**src/rtl/prio_encoder_rr.sv**
```systemverilog
// Registered N-to-log2(N) priority encoder with fixed or round-robin priority,
// any/multi request flags and a one-deep valid/ready output register.
module prio_encoder_rr #(
    parameter int N       = 8,
    parameter int RR_MODE = 0,
    localparam int W      = $clog2(N)
) (
    input  logic         clk,
    input  logic         rst,
    input  logic [N-1:0] I,
    input  logic         in_valid,
    output logic         in_ready,
    output logic [W-1:0] Y,
    output logic         any,
    output logic         multi,
    output logic         out_valid,
    input  logic         out_ready
);

    logic [W-1:0] y_q, y_d;
    logic [W-1:0] ptr_q, ptr_d;
    logic         any_q, any_d;
    logic         multi_q, multi_d;
    logic         out_valid_q, out_valid_d;

    logic         accept;
    logic         xfer;
    logic [W-1:0] fix_idx;
    logic [W-1:0] rr_idx;
    logic         rr_found;
    logic [W:0]   rr_pos;
    logic         req_any;
    logic         req_multi;

    assign in_ready = !out_valid_q || out_ready;
    assign accept   = in_valid && in_ready;
    assign xfer     = out_valid_q && out_ready;

    assign req_any   = |I;
    // Clearing the lowest set bit leaves something only if two or more were set.
    assign req_multi = |(I & (I - N'(1)));

    // Later iterations overwrite earlier ones, so the highest set index wins.
    always_comb begin
        fix_idx = '0;
        for (int i = 0; i < N; i++) begin
            if (I[i]) fix_idx = W'(i);
        end
    end

    // Walk upward from ptr, wrapping at N-1 (not 2^W-1) so Y stays below N.
    always_comb begin
        rr_idx   = '0;
        rr_found = 1'b0;
        rr_pos   = '0;
        for (int off = 0; off < N; off++) begin
            rr_pos = {1'b0, ptr_q} + (W+1)'(off);
            if (rr_pos >= (W+1)'(N)) rr_pos = rr_pos - (W+1)'(N);
            if (!rr_found && I[rr_pos[W-1:0]]) begin
                rr_found = 1'b1;
                rr_idx   = rr_pos[W-1:0];
            end
        end
    end

    // I only reaches the registers through an accept, so idle-time X is blocked.
    always_comb begin
        y_d         = y_q;
        any_d       = any_q;
        multi_d     = multi_q;
        out_valid_d = out_valid_q;
        ptr_d       = ptr_q;
        if (accept) begin
            y_d         = (RR_MODE != 0) ? rr_idx : fix_idx;
            any_d       = req_any;
            multi_d     = req_multi;
            out_valid_d = 1'b1;
            if (RR_MODE != 0 && req_any) begin
                ptr_d = (rr_idx == W'(N-1)) ? '0 : rr_idx + W'(1);
            end
        end else if (xfer) begin
            out_valid_d = 1'b0;
        end
    end

    always_ff @(posedge clk) begin
        if (rst) begin
            y_q         <= '0;
            any_q       <= 1'b0;
            multi_q     <= 1'b0;
            out_valid_q <= 1'b0;
            ptr_q       <= '0;
        end else begin
            y_q         <= y_d;
            any_q       <= any_d;
            multi_q     <= multi_d;
            out_valid_q <= out_valid_d;
            ptr_q       <= ptr_d;
        end
    end

    assign Y         = y_q;
    assign any       = any_q;
    assign multi     = multi_q;
    assign out_valid = out_valid_q;

endmodule
```
**config.mk**
```make
export PLATFORM = asap7
export DESIGN_NAME = prio_encoder_rr
export DESIGN_NICKNAME = d
export VERILOG_FILES = /design/src/rtl/prio_encoder_rr.sv
export SDC_FILE = /design/constraint.sdc
export NUM_CORES = 1
export LEC_CHECK = 0
export BUFFER_PORTS_ARGS = -buffer_cell BUFx2_ASAP7_75t_R
export CORE_AREA = 1 1 5.1 5.3
export CORNER = WC
export CTS_CLUSTER_SIZE = 8
export DETAILED_ROUTE_END_ITERATION = 16
export DIE_AREA = 0 0 6.1 6.3
export GPL_ROUTABILITY_DRIVEN = 1
export PLACE_DENSITY = 0.72
export SYNTH_ARGS = -nofsm -noshare
export SYNTH_HDL_FRONTEND = slang
export SYNTH_SLANG_ARGS = --single-unit
```
**constraint.sdc**
```tcl
# times in ps, capacitances in fF
create_clock -name clk -period 305 [get_ports clk]
set_input_delay 30.5 -clock clk [delete_from_list [all_inputs] [get_ports clk]]
set_output_delay 30.5 -clock clk [all_outputs]
set_load 10 [all_outputs]
```
==> results_dict.tcl, run 1 <==
set metrics [dict create \
    status "finished, final reports clean" \
    hold_class "in2reg" \
    maxCapViolCount 0 \
    power_leakage_nw 77.5 \
    powerDensity_mw_per_mm2 7050 \
    slew_violations 0 \
    ys_types 16 \
    clk_pin_slew_worst_paths_ps 19 \
    ant_nets 0 \
    fin_setup_tns_ps 0 \
    synth.top_cell.area_share_pct 32.1 \
    cts_setup_buffers 0 \
    grt_pass1_wl_um 158 \
    rows 15 \
    hold_viol_final 0 \
    critPathBufInv 1 \
    postSynthNetCount 56 \
    final_nets 77 \
    worst_setup_path_end_kind "primary output" \
    cp.arrival_ps 244 \
    track_usage_pct 3.39 \
    slowest_stage "DFFHQNx1" \
    pre_cts_ws_ps 38.5 \
    drc_errors 0 \
    cp_cell_sequence "OR2x6 > BUFx2" \
    ctsLongestPathBuffers 2 \
    maxSlewHeadroom_pct 74.7 \
    routedWlPerCell_um 0.989 \
    htree_levels 1 \
    die-area_um2 38.4 \
    cts_num_sinks 6 \
    ctsHoldBuffers 0 \
    die_w_um 6.10 \
    timing.final.ws_setup_ps 30.6 \
    vias_per_cell 4.49 \
    hpwl_um 82.5 \
    wl_m3_um 40 \
    overflow 0 \
    syn_area_per_cell_um2 0.124 \
    setup_violations 0 \
    drtIter0Drc 3 \
    n_antenna_cell 0 \
    design_area_um2 7.52 \
    max_stage_delay_ps 85 \
    area_delta_synth_final_pct 38.0 \
    num_vias 418 \
    postSynthCellCount 44 \
    worstSetupPathType "reg2out" \
    drtPass1Iterations 2 \
    routedLengthm2_um 31 \
    die_y_um 6.30 \
    routed-wl-m4_um 13 \
    yosys_register_bits 6 \
    synth_top_area_cell "DFFHQNx1" \
    ys_top_cells_by_area "DFFHQNx1, AOI21x1, OA21x2, INVx1, BUFx12f" \
    cts_tree "built" \
    clk_latency_ps 52 \
    gp_congestion 0.475 \
    cts_root_buffer "BUFx2" \
    yosysWarnings 1 \
    grt_max_degree 10 \
    rsz0062_at_grt "false" \
    skew_ps 2.22 \
    ir_worst_vdd_mv 1.47 \
    fmax_mhz 3640 \
    boundaryPins 19 \
    design.core.area_um2 16.4 \
    place_area_um2 7.30 \
    grt_pass1_vias 443 \
    period_needed_ps 274 \
    place.port_buffers 18 \
    finalCritPeriodShare_pct 90.0 \
    synthesis.area_um2 5.45 \
    utilization_pct 45.9 \
    worstPathRequired_ps 275 \
    cts.repair.resized 0 \
    cts_inserted_buffers 3 \
    wirelength_um 92 \
    critPathLaunchType "flip-flop" \
    tightest_slew_ps 80.8 \
    initial_utilization_pct 33.2 \
    crit_fanout 3 \
    ys_seq_area_share_pct 32.1 \
    crit_family "flip-flops" \
    drive_above_1_share_pct 54.0 \
]
==> state kept, by name (all words and copies together), names as in the netlist <==
signal / cells
out_valid: 1
multi: 1
any: 1
Y: 3
==> layer usage <==
layer | track usage [%] | part of all wire, %
M2 | 5.83 | 34
M3 | 5.53 | 43
M4 | 1.72 | 14
M5 | 3.92 | 6.5
M6 | 0 | 0
M7 | 0 | 0
==> per-stage QoR <==
| step | power, mW | hold WS, ps | cells |
|---|---|---|---|
| 2_1_floorplan | 0.0356 | 38.0 | 44 |
| 3_3_place_gp | 0.0397 | 69.4 | 90 |
| 3_5_place_dp | 0.0398 | 70.7 | 90 |
| 4_1_cts | 0.0533 | 12.4 | 93 |
| 5_1_grt | 0.0546 | 15.0 | 93 |
| 6_report | 0.0530 | 13.1 | 93 |
==> kinds of logic after synthesis <==
| logic type | synth area share, % |
|---|---|
| AO/OA/AOI/OAI | 29.4 |
| adder cells (fa/ha/maj) | 4.81 |
| buffers and inverters | 13.4 |
| flip-flops | 32.1 |
| AND/OR/NAND/NOR | 20.3 |
==> Yosys cell counts <==
cell type / number
AND2x2: 1
MAJx2: 2
OR2x2: 3
NAND2x2: 1
OR2x6: 1
BUFx12f: 1
BUFx2: 1
DFFHQNx1: 6
OA21x2: 4
NOR2x1: 2
AO21x1: 2
OR3x1: 3
AOI21x1: 6
AO221x1: 1
INVx1: 9
AO222x2: 1
==> worst paths after layout <==
check | to | depth (start not counted) | slack, ps | startpoint
setup / recovery | in_ready | 2 | 31 | out_valid
hold / removal | out_valid | 2 | 13 | rst
setup reg to reg | any | 4 | 44 | out_valid
hold reg to reg | Y[0] | 2 | 102 | Y[0]
==> power breakdown <==
group / internal, mW / total (mW) / switching [mW] / leakage, nW
Sequential: 0.0199 / 0.0210 / 0.00103 / 17.5
Combinational: 0.00700 / 0.0182 / 0.0111 / 57.1
Clock: 0.00774 / 0.0139 / 0.00613 / 2.83
Total: 0.0347 / 0.0530 / 0.0183 / 77.5
==> placed cells by master (no fill, tap or decap), types with 2 or more instances in the layout <==
cell type and n:
DFFHQNx1 6, OA21x2 4, BUFx2 21, NOR2x1 2, OR2x2 3, AO21x1 2, INVx1 9, MAJx2 2
OR3x1 3, AOI21x1 6
==> layout make-up <==
class,count,area (µm²)
fill,101,8.88
timing repair buffer,18,1.31
clock buffer,3,0.219
tap,30,0.875
multi-input combinational,27,2.97
inverter,9,0.394
sequential,6,1.75
Note: power is estimated with default switching activity, not from simulation.
==> inputs of run 2 (changes only) <==
--- a/config.mk
+++ b/config.mk
@@ -12,6 +12,7 @@
 export DETAILED_ROUTE_END_ITERATION = 16
 export DIE_AREA = 0 0 6.1 6.3
 export GPL_ROUTABILITY_DRIVEN = 1
+export GPL_TIMING_DRIVEN = 0
 export PLACE_DENSITY = 0.72
 export SYNTH_ARGS = -nofsm -noshare
 export SYNTH_HDL_FRONTEND = slang
==> run 2 against run 1 <==
Effect of this change: final cell count is 1.1% higher; clock power hardly changed; worst hold slack worse by 3.2 ps; sequential cell count stayed put; sequential power hardly changed; first-iteration DRC count is 100% lower; via count is 1.9% higher; global-route usage hardly changed; fmax is 7.1% lower; largest cell class unchanged; clock skew is 0.27 ps lower.
==> results_dict.tcl, run 2 (synthesized netlist as in run 1, its figures left out) <==
set metrics [dict create \
    fin_setup_tns_ps 0 \
    skew_ps 1.96 \
    crit_fanout 3 \
    cts_inserted_buffers 3 \
    powerDensity_mw_per_mm2 6930 \
    cts.repair.resized 0 \
    rows 15 \
    wl_m3_um 34 \
    period_needed_ps 295 \
    area_delta_synth_final_pct 42.8 \
    gp_congestion 0.478 \
    routed-wl-m4_um 16 \
    pre_cts_ws_ps 17.3 \
    grt_max_degree 10 \
    worst_setup_path_end_kind "primary output" \
    boundaryPins 19 \
    timing.final.ws_setup_ps 9.61 \
    worstPathRequired_ps 275 \
    power_leakage_nw 84.6 \
    design.core.area_um2 16.4 \
    clk_latency_ps 52 \
    cp_cell_sequence "OR2x6 > BUFx12f > BUFx2" \
    initial_utilization_pct 33.2 \
    final_cell_mix "BUFx2, INVx1, DFFHQNx1, AOI21x1, OA21x2" \
    ctsHoldBuffers 0 \
    grt_pass1_wl_um 157 \
    track_usage_pct 3.37 \
    die-area_um2 38.4 \
    fmax_mhz 3390 \
    status "finished, final reports clean" \
    ir_worst_vdd_mv 1.62 \
    wirelength_um 88 \
    maxSlewHeadroom_pct 74.6 \
    place.port_buffers 17 \
    cts_num_sinks 6 \
    cts_root_buffer "BUFx2" \
    die_y_um 6.30 \
    cts_tree "built" \
    hold_class "in2reg" \
    ant_nets 0 \
    maxCapViolCount 0 \
    slowest_stage "DFFHQNx1" \
    setup_violations 0 \
    cp.arrival_ps 265 \
    drtIter0Drc 0 \
    overflow 0 \
    ctsLongestPathBuffers 2 \
    n_antenna_cell 0 \
    worstSetupPathType "reg2out" \
    drive_above_1_share_pct 54.7 \
    power_mw 0.0539 \
    routedWlPerCell_um 0.936 \
    rsz0062_at_grt "false" \
    largest_reg_flops 3 \
    cts_setup_buffers 0 \
    drtPass1Iterations 1 \
    hold_viol_final 0 \
    htree_levels 1 \
    slew_violations 0 \
    hpwl_um 77 \
    num_vias 426 \
    worstRegToRegCells 5 \
    final_nets 78 \
    drc_errors 0 \
    grt_pass1_vias 423 \
    worstHoldPathCells 2 \
    vias_per_cell 4.53 \
    tightest_slew_ps 81.2 \
    max_stage_delay_ps 84 \
    finalCritPeriodShare_pct 96.8 \
    routedLengthm2_um 28 \
    clk_pin_slew_worst_paths_ps 18 \
    mostFrequentLayoutCell "BUFx2" \
    die_w_um 6.10 \
    critPathLaunchType "flip-flop" \
]
## run 2: cell count changes in the layout (fill, tap and decap cells not counted), sizes merged
cell,delta
BUF,+1
## run 2: per-stage QoR
stage	util, %	hold WS, ps	std cells	instance area [µm²]
final	47.5	9.87	94	7.79
after CTS	47.5	8.48	94	7.79
after global placement	46.1	67.5	91	7.57
after detailed placement	46.1	67.7	91	7.57
after global routing	47.5	9.14	94	7.79
after floorplan	-	38.0	44	5.45
## run 2: routing by layer
layer / up-vias / global-route usage (%) / part of all wire [%]
M5: 0 / 3.81 / 9.1
M4: 9 / 2.98 / 18
M1: 185 / - / -
M7: - / 0 / 0
M6: 0 / 0 / 0
M3: 24 / 5.04 / 39
M2: 208 / 5.35 / 32
## run 2: power by group
group / switching [mW] / total, mW / internal [mW]
Sequential: 0.00101 / 0.0210 / 0.0199
Clock: 0.00629 / 0.0140 / 0.00774
Combinational: 0.0113 / 0.0189 / 0.00760
Total: 0.0185 / 0.0539 / 0.0353
## run 2: worst max-delay path, delay by kind of cell (launching register included)
family        cells  cell delay, ps
flops             1              84
buf+inv           2              79
simple gates      1              48
## run 2: path summary, 6_finish.rpt
check,startpoint,to,slack (ps)
worst max-delay path,out_valid,in_ready,10
worst max register to register,out_valid,any,22
worst min register to register,Y[0],Y[0],102
worst min-delay path,rst,out_valid,10
## run 2: area by class of cell
type,instances,area [µm²]
timing repair buffer,17,1.24
sequential,6,1.75
tap,30,0.875
inverter,9,0.394
clock buffer,3,0.219
fill,110,8.62
buffer,2,0.335
multi-input combinational,27,2.97
==> inputs of run 3 (changes only) <==
==> constraint.sdc (replaced) <==
# times in ps, capacitances in fF
create_clock -name clk -period 280 [get_ports clk]
set_input_delay 28 -clock clk [delete_from_list [all_inputs] [get_ports clk]]
set_output_delay 28 -clock clk [all_outputs]
set_load 10 [all_outputs]
==> run 3 against run 2 <==
Effect of this change: first-iteration DRC count is the same; final cell count is 2.1% higher; design area grew 0.94%; die area unchanged; count of clock-buffer cells in the layout unchanged; non-clock buffer count increased by 2; global-route usage barely moved; critical path depth up 1; utilization grew 0.44 points; power rose by 9.4%; sequential share of layout area shrank 0.21 points; sequential power is 9% higher; largest power group unchanged; highest routed layer unchanged.
==> results_dict.tcl, run 3 (synthesized netlist as in run 1, its figures left out) <==
set metrics [dict create \
    status "finished, final reports clean" \
    gp_congestion 0.478 \
    die_w_um 6.10 \
    cts_tree "built" \
    vias_per_cell 4.51 \
    powerDensity_mw_per_mm2 7510 \
    routed-wl-m4_um 17 \
    ir_worst_vdd_mv 1.82 \
    tightest_slew_ps 80.9 \
    power_mw 0.0590 \
    htree_levels 1 \
    track_usage_pct 3.39 \
    overflow 0 \
    utilization_pct 47.9 \
    clk_pin_slew_worst_paths_ps 18 \
    cp_cell_sequence "OR2x6 > NAND2x2 > OR3x1 > OA21x2" \
    finalCritPeriodShare_pct 92.6 \
    skew_ps 1.95 \
    hold_viol_final 0 \
    place.port_buffers 17 \
    initial_utilization_pct 33.2 \
    area_delta_synth_final_pct 44.1 \
    holdWs_ps 7.97 \
    slowest_stage "DFFHQNx1" \
    power_leakage_nw 83.2 \
    slew_violations 0 \
    reg2reg_from "out_valid" \
    ctsHoldBuffers 0 \
    n_antenna_cell 0 \
    grt_pass1_wl_um 161 \
    grt_pass1_vias 444 \
    hpwl_um 76.7 \
    cts_num_sinks 6 \
    maxCapViolCount 0 \
    worstPathRequired_ps 314 \
    drive_above_1_share_pct 56.1 \
    routedWlPerCell_um 0.917 \
    cp.arrival_ps 293 \
    grt_max_degree 9 \
    hold_class "in2reg" \
    critPathLaunchType "flip-flop" \
    boundaryPins 19 \
    largest_reg_flops 3 \
    crit_start "out_valid" \
    rows 15 \
    mostFrequentLayoutCell "BUFx2" \
    maxSlewHeadroom_pct 74.7 \
    drtPass1Iterations 1 \
    final_nets 80 \
    die-area_um2 38.4 \
    cts_inserted_buffers 3 \
    wl_m3_um 36 \
    wirelength_um 88 \
    ctsLongestPathBuffers 2 \
    ant_nets 0 \
    place_area_um2 7.57 \
    rsz0062_at_grt "false" \
    worstSetupPathType "reg2reg" \
    drc_errors 0 \
    clk_latency_ps 52 \
    max_stage_delay_ps 83 \
    period_needed_ps 259 \
    crit_fanout 8 \
    setup_violations 0 \
    min_from "rst" \
    design_area_um2 7.86 \
    die_y_um 6.30 \
    drtIter0Drc 0 \
    fmax_mhz 3860 \
    design.core.area_um2 16.4 \
    num_vias 433 \
    cts_root_buffer "BUFx2" \
    routedLengthm2_um 27 \
    worst_setup_path_end_kind "flip-flop" \
    final_cell_mix "BUFx2, INVx1, DFFHQNx1, AOI21x1, OA21x2" \
]
## run 3: cell count changes in the layout (fill, tap and decap cells not counted)
cell | previous run | this run
BUFx12f | 1 | 0
BUFx2 | 21 | 22
BUFx4f | 0 | 1
BUFx6f | 0 | 1
## run 3: stage by stage
step                TNS, ps  setup slack [ps]  std cells
detailed placement    -14.4             -8.22         91
CTS                       0              19.9         96
floorplan             -6.76             -4.46         44
finish                    0              20.8         96
global route              0              10.1         96
global placement      -8.25             -5.34         91
## run 3: final timing paths
check,depth (start not counted),endpoint,slack [ps]
setup reg to reg,4,any,21
setup / recovery,4,any,21
hold / removal,2,out_valid,8
hold reg to reg,2,Y[0],101
## run 3: power by group
part / switching (mW) / internal (mW) / total, mW
Clock: 0.00674 / 0.00844 / 0.0152
Sequential: 0.00109 / 0.0217 / 0.0228
Combinational: 0.0124 / 0.00855 / 0.0210
Total: 0.0202 / 0.0387 / 0.0590
## run 3: metal layers
layer	global-route usage (%)	vias to the layer above	part of all wire [%]
M1	-	189	-
M2	5.36	212	31
M3	5.53	24	41
M4	2.75	8	19
M5	3.48	0	8.0
M6	0	0	0
M7	0	-	0
## run 3: area by class of cell
type                       instances  area (µm²)
buffer                             1      0.0729
inverter                           9       0.394
clock buffer                       3       0.219
multi-input combinational         27        2.97
timing repair buffer              20        1.57
fill                             102        8.54
sequential                         6        1.75
tap                               30       0.875
## run 3: what timing repair did
action | 4_1_cts | 5_1_grt
gates resized for setup | 2 | 0
setup buffers | 3 | 0
endpoints found under the setup margin | 3 | 0
endpoints found under the hold margin | 0 | 0
## run 3: critical path: cells and delay by family, from the launching register on
| family | cells | cell delay [ps] |
|---|---|---|
| AOI/OAI and AO/OA | 1 | 33 |
| DFF | 1 | 83 |
| and+or+nand+nor | 3 | 123 |
